$ cat config.mk
export PLATFORM = asap7
export DESIGN_NAME = gshare_bht
export DESIGN_NICKNAME = d
export VERILOG_FILES = /design/src/rtl/gshare_bht.sv
export SDC_FILE = /design/constraint.sdc
export NUM_CORES = 1
export LEC_CHECK = 0
export ABC_AREA = 0
export BUFFER_PORTS_ARGS = -buffer_cell BUFx2_ASAP7_75t_R
export CORE_MARGIN = 1
export CORE_UTILIZATION = 50
export CORNER = BC
export CTS_CLUSTER_SIZE = 10
export DETAILED_ROUTE_END_ITERATION = 8
export PLACE_DENSITY = 0.72
export SLEW_MARGIN = 0
export SYNTH_ARGS = -nofsm -noshare
export SYNTH_HDL_FRONTEND = slang
export SYNTH_SLANG_ARGS = --single-unit
$ cat constraint.sdc
# times in ps, capacitances in fF
create_clock -name clk -period 640 [get_ports clk]
set_input_delay 96 -clock clk [delete_from_list [all_inputs] [get_ports clk]]
set_output_delay 96 -clock clk [all_outputs]
set_load 2 [all_outputs]
$ cat src/rtl/gshare_bht.sv
// gshare_bht: branch history table of saturating counters, indexed by PC
// (bimodal) or PC XOR global history (gshare). Split predict/update ports,
// one-cycle registered prediction, non-speculative history, and saturating
// update / mispredict statistics.
module gshare_bht #(
    parameter int ENTRIES   = 16,
    parameter int CTR_BITS  = 2,
    parameter int PC_W      = 9,
    parameter int HIST_BITS = 4,
    parameter int MODE      = 1,
    parameter int STAT_W    = 16,
    localparam int IDX_W    = $clog2(ENTRIES)
) (
    input  logic                 clk,
    input  logic                 reset,
    input  logic                 pred_valid,
    input  logic [PC_W-1:0]      pred_pc,
    output logic                 pred_out_valid,
    output logic                 prediction,
    output logic [IDX_W-1:0]     pred_idx,
    input  logic                 upd_valid,
    input  logic [IDX_W-1:0]     upd_idx,
    input  logic                 upd_taken,
    input  logic                 upd_mispredict,
    output logic [HIST_BITS-1:0] ghr,
    output logic [STAT_W-1:0]    stat_updates,
    output logic [STAT_W-1:0]    stat_mispredicts
);

    // Weakly not-taken start value (zero for single-bit counters).
    localparam logic [CTR_BITS-1:0] CTR_INIT = CTR_BITS'((1 << (CTR_BITS - 1)) - 1);
    localparam logic [CTR_BITS-1:0] CTR_MAX  = '1;

    // Upper PC bits never take part in indexing.
    generate
        if (PC_W > IDX_W) begin : g_pc_upper
            logic unused_pc_bits;
            assign unused_pc_bits = ^pred_pc[PC_W-1:IDX_W];
        end
    endgenerate

    logic [IDX_W-1:0] hist_ext;
    logic [IDX_W-1:0] idx;
    logic [ENTRIES-1:0] ctr_msb;

    // History is zero-extended to the index width; bimodal mode ignores it.
    assign hist_ext = IDX_W'(ghr);
    assign idx      = pred_pc[IDX_W-1:0] ^ ((MODE == 1) ? hist_ext : '0);

    // One saturating counter per entry; only its MSB feeds the prediction.
    generate
        for (genvar gi = 0; gi < ENTRIES; gi++) begin : g_ctr
            logic [CTR_BITS-1:0] ctr_reg;

            // Saturating increment/decrement when this entry is the update target.
            always_ff @(posedge clk or negedge reset) begin
                if (!reset) begin
                    ctr_reg <= CTR_INIT;
                end else if (upd_valid && (upd_idx == IDX_W'(gi))) begin
                    if (upd_taken) begin
                        if (ctr_reg != CTR_MAX) ctr_reg <= ctr_reg + 1'b1;
                    end else begin
                        if (ctr_reg != '0) ctr_reg <= ctr_reg - 1'b1;
                    end
                end
            end

            assign ctr_msb[gi] = ctr_reg[CTR_BITS-1];
        end
    endgenerate

    // Registered prediction; reads pre-edge table and history (no bypass).
    always_ff @(posedge clk or negedge reset) begin
        if (!reset) begin
            pred_out_valid <= 1'b0;
            prediction     <= 1'b0;
            pred_idx       <= '0;
        end else begin
            pred_out_valid <= pred_valid;
            if (pred_valid) begin
                prediction <= ctr_msb[idx];
                pred_idx   <= idx;
            end
        end
    end

    // Global history shifts in resolved outcomes only.
    generate
        if (HIST_BITS == 1) begin : g_ghr_one
            always_ff @(posedge clk or negedge reset) begin
                if (!reset)         ghr <= '0;
                else if (upd_valid) ghr <= upd_taken;
            end
        end else begin : g_ghr_shift
            always_ff @(posedge clk or negedge reset) begin
                if (!reset)         ghr <= '0;
                else if (upd_valid) ghr <= {ghr[HIST_BITS-2:0], upd_taken};
            end
        end
    endgenerate

    // Accuracy statistics, saturating at all-ones rather than wrapping.
    always_ff @(posedge clk or negedge reset) begin
        if (!reset) begin
            stat_updates     <= '0;
            stat_mispredicts <= '0;
        end else if (upd_valid) begin
            if (stat_updates != '1)
                stat_updates <= stat_updates + 1'b1;
            if (upd_mispredict && (stat_mispredicts != '1))
                stat_mispredicts <= stat_mispredicts + 1'b1;
        end
    end

endmodule

==> flow_metrics.py, run 1 <==
metrics = {
    "cells_and_area": {
        "fin_area_sq_um": 70.1,
        "layout-drive-gt1-share_pct": 29.5,
        "finalNetCount": 564,
        "antenna_cells": 0,
        "finalNonFillerCells": 628,
        "largest_reg_flops": 32,
        "syn_to_final_growth_pct": 19.0,
        "multi_input_area_sq_um": 26.9,
        "num-fill-cells": 634,
        "regArea_sq_um": 28.1,
    },
    "floorplan": {
        "dieArea_sq_um": 165,
        "row_count": 39,
        "core_sq_um": 114,
        "initial_core_util_pct": 51.8,
        "die_h_um": 12.9,
        "io_pins": 61,
        "die_x_um": 12.9,
    },
    "setup_path": {
        "critPathTopFamily": "buffers and inverters",
        "cp.required_ps": 671,
        "reg2reg_slack_ps": 406,
        "critPathBufInv": 2,
        "r2r_start": "stat_mispredicts[1]",
        "crit_path_top_delay_cell": "INVx1",
        "crit_path_end_kind": "register",
        "cp-start-kind": "primary input",
        "critical_path_class": "primary input to register",
        "path_cells": "BUFx2 > INVx1 > OA211x2 > AOI21x1",
        "reg2reg_depth": 6,
        "cp.arrival_ps": 324,
        "cp_max_fo": 34,
        "r2r-end": "stat_mispredicts[13]",
        "critical-path-max-stage-delay_ps": 100,
    },
    "sta": {
        "rsz0062_at_grt": "false",
        "tightest_slew_ps": 179,
        "setup_viol": 0,
        "max-slew-margin-rel_pct": 44.0,
        "post-route-min-period_ps": 293,
        "fmax_mhz": 3410,
        "post-route-period-util_pct": 45.8,
        "hold_viol_final": 0,
        "tns_ps": 0,
        "slew_violations": 0,
        "fin_skew_ps": 3.03,
    },
    "synthesis": {
        "synth_compound_area_share_pct": 22.9,
        "synth_fa_ha_area_share_pct": 0,
        "postSynthCellCount": 415,
        "yosysWarnings": 1,
        "syn_avg_cell_area_sq_um": 0.142,
        "yosys.area_share.simple_pct": 15.9,
        "yosys.area_share.xor_xnor_pct": 6.83,
        "yosysSeqAreaShare_pct": 47.6,
        "synth_area_sq_um": 58.9,
        "ys_types": 23,
        "ys_ff_latch": 74,
        "synth_comb_area_leader": "compound AO/OA/AOI/OAI gates",
    },
    "placed_design": {
        "dpl_cell_area_sq_um": 67.7,
        "hpwl_um": 773,
        "placedCellCount": 612,
        "gp_congestion": 0.541,
        "io_buffers": 55,
    },
    "global_route": {
        "grt_pass1_wl_mm": 1.76,
        "grt_pass1_vias": 3862,
        "overflow": 0,
        "grt_util_all_layers_pct": 8.12,
        "grt_max_degree": 52,
    },
    "worst_hold_path": {
        "min_from": "pred_idx[2]",
        "hold-path-cell-count": 1,
        "hp-class": "register to register",
        "worstHoldEndpoint": "pred_idx[2]",
    },
    "power": {
        "p_leak_nw": 35.6,
        "vdd_drop_max_v": 0.00240,
        "p_per_area_mw_per_mm2": 8520,
        "power.total_mw": 0.597,
    },
    "drt": {
        "vias": 4035,
        "final_antenna_net_count": 0,
        "wl_per_cell_um": 1.66,
        "route.detailed.drc": 0,
        "drt_wl_total_mm": 1.04,
        "dr.first_iter.drc_count": 53,
        "drt_first_pass_iters": 4,
        "via_per_inst": 6.43,
    },
    "status": {
        "outcome": "completed",
    },
    "clock_network": {
        "htree_levels": 3,
        "cts_made_buffers": 9,
        "postCtsSetupBuffers": 0,
        "ctsResizeCount": 0,
        "cts_tree": "built",
        "clk_latency_ps": 47,
        "clock_sinks": 74,
        "clock_path_buffers": 2,
        "cts-hold-fix-buffers": 0,
        "cts_root_buffer": "BUFx4",
        "path_clk_slew_ps": 18,
    },
    "run": {
        "drv_cap": 0,
    },
}
## cell type report
| type | count | area share, % |
|---|---|---|
| Inverter | 73 | 4.56 |
| Clock inverter | 1 | 0.125 |
| Clock buffer | 15 | 3.22 |
| Sequential cell | 74 | 40.0 |
| Multi-Input combinational cell | 257 | 38.4 |
| Timing Repair Buffer | 56 | 5.85 |
| Tap cell | 78 | 3.25 |
| Tie cell | 74 | 4.62 |
## worst max-delay path by stage
stage                     cells past startpoint                   end  startpoint  slack [ps]
after floorplan                               7            prediction  pred_pc[0]         404
after global placement                        4   g_ctr[3].ctr_reg[0]   upd_taken         307
after detailed placement                      4   g_ctr[3].ctr_reg[0]   upd_taken         304
after CTS                                     4  g_ctr[15].ctr_reg[0]   upd_taken         352
after global routing                          4   g_ctr[3].ctr_reg[0]   upd_taken         342
final                                         4  g_ctr[15].ctr_reg[0]   upd_taken         347
## cells in the mapped netlist
cell type    count  area, sq um
NOR3x1           1        0.160
DFFASRHQNx1     74         28.1
AOI21x1         20         2.33
OR2x2            3        0.262
OR3x2            2        0.204
NOR2x1           8        0.700
OR5x1            3        0.350
XOR2x2           2        0.321
OR4x1           11         1.12
OR3x1           17         1.49
AND2x2          16         1.40
AO21x1          36         3.15
NAND2x1         36         3.15
OA21x2          35         3.57
TIEHIx1          1       0.0437
BUFx2           10        0.729
OAI21x1         28         3.27
INVx1           73         3.19
XNOR2x2         22         3.53
XNOR2x1          1        0.175
AND4x1           1        0.102
OA211x2         10         1.17
AND3x1           5        0.437
## cell families (layout without fill, tap and decap cells)
group | count (synthesis) | in the layout
other | 1 | 74
XOR/XNOR | 25 | 25
buffers and inverters | 83 | 145
AO/OA/AOI/OAI | 129 | 129
AND/OR/NAND/NOR | 103 | 103
flip-flops | 74 | 74
## layout by cell type (no fill, tap or decap), drive strengths merged, types with 19 or more instances in the layout
cell | netlist | routed
INV | 73 | 74
BUF | 10 | 71
DFFASRHQN | 74 | 74
AO21 | 36 | 36
TIEHI | 1 | 74
OAI21 | 28 | 28
OA21 | 35 | 35
XNOR2 | 23 | 23
NAND2 | 36 | 36
OR3 | 19 | 19
AOI21 | 20 | 20
## per-stage QoR
| step | hold WS (ps) | util, % | setup slack [ps] |
|---|---|---|---|
| after global placement | 38.2 | 59.6 | 307 |
| final | 38.6 | 61.6 | 347 |
| after global routing | 39.2 | 61.6 | 342 |
| after floorplan | 37.0 | - | 404 |
| after CTS | 38.5 | 61.6 | 352 |
| after detailed placement | 38.4 | 59.6 | 304 |
## power breakdown
group          total, mW  leakage [nW]  switching [mW]  internal [mW]
clock network      0.155          2.04          0.0614         0.0938
registers          0.255          8.60          0.0468          0.209
logic              0.187          25.0          0.0872         0.0993
## worst register-to-register path, stage delays in order, from the launching register on
cell and delay, ps:
DFFASRHQNx1 53, OR3x2 35, OR4x1 31, OR3x2 31, OR4x1 35, NOR2x1 14, XNOR2x2 23
## layer usage
metal / wire length [um] / vias up / track usage (%)
M1: - / 1545 / -
M2: 401 / 2280 / 18.0
M3: 527 / 173 / 16.2
M4: 82 / 35 / 2.78
M5: 28 / 2 / 2.89
M6: 3 / 0 / 0
M7: 0 / - / 0
Power figures use the tool's default switching activity.
==> run 2, diff against run 1 <==
- ABC_AREA: 0 -> 1
- clock period: 640 -> 280 ps (I/O delays scaled with it)
==> run 2 against run 1 <==
Compared with the run above:
- register-to-register slack lost 360 ps
- sequential share of layout area shrank 3.5 points
- power grew 140%
- global-route usage grew 0.28 points
- cell count grew 13%
- worst hold slack lost 34 ps
- via count grew 14%
- core utilization shrank 2.5 points
- setup slack lost 300 ps
- critical path depth grew 3
- critical endpoint is now stat_mispredicts[0]
- highest routed layer is now M5
==> flow_metrics.py, run 2 <==
metrics = {
    "status": {
        "outcome": "completed",
    },
    "sta": {
        "tightest_slew_ps": 113,
        "max-slew-margin-rel_pct": 64.6,
        "fin_skew_ps": 2.81,
        "fmax_mhz": 4350,
        "tns_ps": 0,
        "post-route-period-util_pct": 82.2,
        "hold_viol_final": 0,
        "slew_violations": 0,
        "setup_viol": 0,
        "rsz0062_at_grt": "false",
        "setup_ws_ps": 49.9,
        "post-route-min-period_ps": 230,
    },
    "clock_network": {
        "postCtsSetupBuffers": 0,
        "clk_latency_ps": 47,
        "clock_path_buffers": 2,
        "cts-hold-fix-buffers": 0,
        "cts_root_buffer": "BUFx4",
        "ctsResizeCount": 0,
        "cts_made_buffers": 9,
        "cts_tree": "built",
        "htree_levels": 3,
        "path_clk_slew_ps": 18,
        "clock_sinks": 74,
    },
    "setup_path": {
        "cp.arrival_ps": 266,
        "critPathLaunch": "stat_mispredicts[1]",
        "critical_path_class": "register to register",
        "crit_path_end_kind": "register",
        "reg2reg_slack_ps": 50,
        "cp-start-kind": "register",
        "path_cells": "NOR2x2 > AND3x4 > NAND2x2 > NOR2x1 > AOI21x1 > BUFx6f > XOR2x2",
        "crit_path_top_delay_cell": "DFFASRHQNx1",
        "r2r_start": "stat_mispredicts[1]",
        "critical-path-max-stage-delay_ps": 56,
        "cp_max_fo": 14,
        "reg2reg_depth": 7,
        "crit_end": "stat_mispredicts[0]",
        "cp.required_ps": 316,
        "r2r-end": "stat_mispredicts[0]",
    },
    "drt": {
        "drt_first_pass_iters": 4,
        "wl_per_cell_um": 1.68,
        "drt_wl_total_mm": 1.19,
        "m4_length_um": 116,
        "top_layer_used": "M5",
        "dr.first_iter.drc_count": 85,
        "vias": 4620,
        "wl_m2_um": 456,
        "via_per_inst": 6.49,
        "final_antenna_net_count": 0,
        "route.detailed.drc": 0,
        "wl_m3_um": 591,
    },
    "power": {
        "intPower_mw": 0.880,
        "comb_power_share_pct": 38.6,
        "p_switching_mw": 0.527,
        "p_leak_nw": 38.9,
        "clock_power_share_pct": 20.4,
        "seqPwrFrac_pct": 41.0,
        "p_per_area_mw_per_mm2": 18300,
        "switching_share_pct": 37.5,
        "vdd_drop_max_v": 0.00741,
    },
    "floorplan": {
        "die_x_um": 13.5,
        "io_pins": 61,
        "dieArea_sq_um": 182,
        "die_h_um": 13.5,
        "core_sq_um": 130,
        "initial_core_util_pct": 51.0,
        "row_count": 42,
    },
    "cells_and_area": {
        "antenna_cells": 0,
        "finalNetCount": 643,
        "layout-drive-gt1-share_pct": 29.8,
        "syn_to_final_growth_pct": 15.9,
        "most-common-layout-cells": "89 x INVx1, 74 x DFFASRHQNx1, 74 x TIEHIx1, 57 x BUFx2, 48 x AO21x1",
        "layout_commonest_cell": "INVx1",
        "num-fill-cells": 702,
        "largest_reg_flops": 32,
    },
    "worst_hold_path": {
        "hp-class": "primary input to register",
        "min_from": "pred_valid",
        "hold-path-cell-count": 1,
    },
    "placed_design": {
        "pre_cts_ws_ps": 53.1,
        "io_buffers": 55,
        "hpwl_um": 889,
        "gp_congestion": 0.530,
    },
    "global_route": {
        "grt_max_degree": 42,
        "grt_pass1_vias": 4460,
        "grt_util_all_layers_pct": 8.40,
        "overflow": 0,
        "grt_pass1_wl_mm": 2.00,
    },
    "synthesis": {
        "syn_avg_cell_area_sq_um": 0.134,
        "ys_async_sr_fraction_pct": 100,
        "synthTopCellsByArea": "DFFASRHQNx1 42%, AO21x1 6.3%, INVx1 5.9%",
        "ys_ff_latch": 74,
        "ys_types": 35,
        "synthDominantCellAreaShare_pct": 42.4,
        "synthFlopType": "DFFASRHQNx1",
        "yosysSeqAreaShare_pct": 42.4,
        "yosysMostFrequentCell": "INVx1",
        "synthTopCellsByCount": "89 x INVx1, 74 x DFFASRHQNx1, 48 x AO21x1",
        "postSynthCellCount": 495,
        "synth_area_sq_um": 66.2,
        "yosysWarnings": 1,
        "synth.largest_area_cell": "DFFASRHQNx1",
    },
    "run": {
        "drv_cap": 0,
    },
}
## run 2: worst min path at each step
stage                                 endpoint  slack [ps]
final                           pred_out_valid           4
after global routing            pred_out_valid         0.8
after CTS                       pred_out_valid           3
after detailed placement  stat_mispredicts[15]          38
after global placement    stat_mispredicts[15]          37
after floorplan            g_ctr[0].ctr_reg[0]          16
## run 2: power by group through the flow
| stage | registers (mW) | logic [mW] | clock network [mW] |
|---|---|---|---|
| floorplan | 0.565 | 0.452 | 0 |
| global placement | 0.583 | 0.536 | 0 |
| detailed placement | 0.586 | 0.544 | 0 |
| CTS | 0.578 | 0.545 | 0.292 |
| global route | 0.584 | 0.571 | 0.304 |
| finish | 0.577 | 0.543 | 0.287 |
## run 2: metrics by stage
step | power (mW) | instances | util [%] | cell area, sq um | hold WS, ps
after floorplan | 1.02 | 568 | - | 69.4 | 16.2
after global placement | 1.12 | 697 | 57.7 | 75.0 | 37.2
after detailed placement | 1.13 | 697 | 57.7 | 75.0 | 37.6
after CTS | 1.42 | 712 | 59.1 | 76.7 | 2.59
after global routing | 1.46 | 712 | 59.1 | 76.7 | 0.821
final | 1.41 | 712 | 59.1 | 76.7 | 4.44
## run 2: worst max-delay path: cells and delay by family, from the launching register on
kind	cells	cell delay [ps]
AND/OR/NAND/NOR	4	68
buffers and inverters	1	27
flip-flops	1	56
XOR/XNOR	1	28
AO/OA/AOI/OAI	1	34
## run 2: logic make-up after synthesis
logic type,synth area share (%)
flops,42.4
other cells,0.0661
fa+ha+maj,0.198
xor+xnor,6.87
buf+inv,8.94
simple gates,20.6
compound gates,20.9
## run 2: layout make-up
cell class                      count  area (sq um)  area share, %
Tie cell                           74          3.24           4.22
Timing Repair Buffer               59          4.48           5.83
Clock buffer                       14          1.71           2.22
Multi-Input combinational cell    307          32.2           42.0
Tap cell                           84          2.45           3.19
Sequential cell                    74          28.1           36.6
Inverter                           99          4.55           5.93
Clock inverter                      1        0.0729         0.0950
## run 2: per-layer routing
metal	vias to the layer above	global-route usage [%]
M4	33	2.76
M5	0	2.59
M2	2610	19.0
M1	1764	-
M7	-	0
M6	0	0
M3	213	16.9
==> run 3, diff against run 2 <==
- clock period: 280 -> 230 ps (I/O delays scaled with it)
==> run 3 against run 2 <==
Compared with the run above:
- clock-buffer cell count decreased by 1
- first-iteration DRC count up 12%
- non-clock buffer count is 8 higher
- register-to-register slack got worse by 35 ps
- worst hold slack better by 4.2 ps
- critical path type unchanged
==> flow_metrics.py, run 3 (synthesis results as in run 2) <==
metrics = {
    "clock_network": {
        "ctsResizeCount": 0,
        "postCtsSetupBuffers": 0,
        "cts_tree": "built",
        "clk_latency_ps": 47,
        "clock_sinks": 74,
        "htree_levels": 3,
        "path_clk_slew_ps": 17,
        "cts_root_buffer": "BUFx4",
        "cts_made_buffers": 9,
        "clock_path_buffers": 2,
    },
    "drt": {
        "final_antenna_net_count": 0,
        "via_per_inst": 6.40,
        "wl_m3_um": 564,
        "drt_wl_total_mm": 1.16,
        "dr.first_iter.drc_count": 95,
        "vias": 4611,
        "route.detailed.drc": 0,
        "wl_per_cell_um": 1.60,
        "m4_length_um": 97,
        "wl_m2_um": 469,
        "drt_first_pass_iters": 3,
    },
    "cells_and_area": {
        "layout_commonest_cell": "INVx1",
        "finalNetCount": 651,
        "layout-drive-gt1-share_pct": 30.8,
        "num-fill-cells": 707,
        "syn_to_final_growth_pct": 17.2,
        "most-common-layout-cells": "89 x INVx1, 74 x DFFASRHQNx1, 74 x TIEHIx1, 57 x BUFx2, 48 x AO21x1",
        "antenna_cells": 0,
        "regArea_sq_um": 28.1,
        "largest_reg_flops": 32,
        "finalNonFillerCells": 721,
        "multi_input_area_sq_um": 32.2,
    },
    "setup_path": {
        "critPathBufInv": 1,
        "r2r_start": "stat_mispredicts[1]",
        "critical_path_class": "register to register",
        "cp.required_ps": 265,
        "path_cells": "NOR2x2 > AND3x4 > NAND2x2 > NOR2x1 > AOI21x1 > BUFx3 > NAND2x1 > XOR2x1",
        "cp-start-kind": "register",
        "critPathTopFamily": "simple AND/OR/NAND/NOR gates",
        "critical-path-max-stage-delay_ps": 56,
        "crit_path_top_delay_cell": "DFFASRHQNx1",
        "crit_path_end_kind": "register",
        "critPathLaunch": "stat_mispredicts[1]",
        "cp_max_fo": 9,
        "cp.arrival_ps": 250,
    },
    "power": {
        "p_per_area_mw_per_mm2": 22500,
        "p_leak_nw": 39.6,
        "vdd_drop_max_v": 0.0112,
        "power.total_mw": 1.74,
    },
    "worst_hold_path": {
        "min_from": "pred_valid",
        "hp-class": "primary input to register",
    },
    "sta": {
        "hold_viol_final": 0,
        "post-route-period-util_pct": 93.5,
        "setup_viol": 0,
        "tns_ps": 0,
        "rsz0062_at_grt": "false",
        "fin_skew_ps": 2.82,
        "slew_violations": 0,
        "max-slew-margin-rel_pct": 64.9,
        "fmax_mhz": 4650,
        "post-route-min-period_ps": 215,
        "tightest_slew_ps": 112,
    },
    "global_route": {
        "grt_pass1_wl_mm": 1.95,
        "grt_util_all_layers_pct": 8.21,
        "grt_max_degree": 24,
        "overflow": 0,
        "grt_pass1_vias": 4333,
    },
    "floorplan": {
        "dieArea_sq_um": 182,
        "initial_core_util_pct": 51.0,
        "io_pins": 61,
        "die_x_um": 13.5,
        "row_count": 42,
        "die_h_um": 13.5,
        "core_sq_um": 130,
    },
    "placed_design": {
        "hpwl_um": 884,
        "io_buffers": 55,
        "gp_congestion": 0.526,
        "placedCellCount": 703,
    },
    "run": {
        "drv_cap": 0,
    },
    "status": {
        "outcome": "completed",
    },
}
[run 3: cell count changes in the layout (fill, tap and decap cells not counted), sizes merged]
cell / before / now
BUF: 73 / 80
INV: 100 / 102
[run 3: report_power, final]
group / internal (mW) / total [mW] / switching (mW)
Combinational: 0.324 / 0.682 / 0.358
Sequential: 0.572 / 0.690 / 0.119
Clock: 0.197 / 0.371 / 0.173
[run 3: worst paths after layout]
kind,slack [ps],endpoint,cells past startpoint
max in group asynchronous,153,g_ctr[0].ctr_reg[0],3
worst min register to register,38,stat_mispredicts[15],1
worst max-delay path,15,stat_mispredicts[4],8
worst max register to register,15,stat_mispredicts[4],8
worst min-delay path,9,pred_out_valid,2
min in group asynchronous,9,g_ctr[9].ctr_reg[1],2
[run 3: what timing repair did]
item / CTS / global route
hold buffers: 2 / 0
setup endpoints to repair: 0 / 0
endpoints found under the hold margin: 8 / 0
[run 3: final cells by class]
type,count,share of cell area (%)
multi-input cells,307,41.5
inverters,99,5.86
clock inverters,3,0.282
clock buffers,13,2.24
well taps,84,3.16
repair buffers,67,6.63
flip-flops and latches,74,36.2
tie cells,74,4.17
[run 3: through the flow]
stage	util, %	hold WS (ps)	cell area, sq um	setup WS (ps)
floorplan	-	8.71	69.4	36.3
global placement	58.1	37.2	75.5	18.2
detailed placement	58.1	38.2	75.5	16.7
CTS	59.8	6.35	77.6	15.2
global route	59.8	6.12	77.6	5.56
finish	59.8	8.63	77.6	15.0
[run 3: metal layers]
| layer | share of wire (%) | GRT usage [%] |
|---|---|---|
| M2 | 41 | 19.5 |
| M3 | 49 | 16.2 |
| M4 | 8.4 | 2.30 |
| M5 | 2.0 | 2.24 |
| M6 | 0 | 0 |
| M7 | 0 | 0 |
[run 3: worst register-to-register path: cells and delay by family (launching register included)]
family	cells	stage delay (ps)
simple gates	5	84
flops	1	56
xor+xnor	1	16
buf+inv	1	28
compound gates	1	19
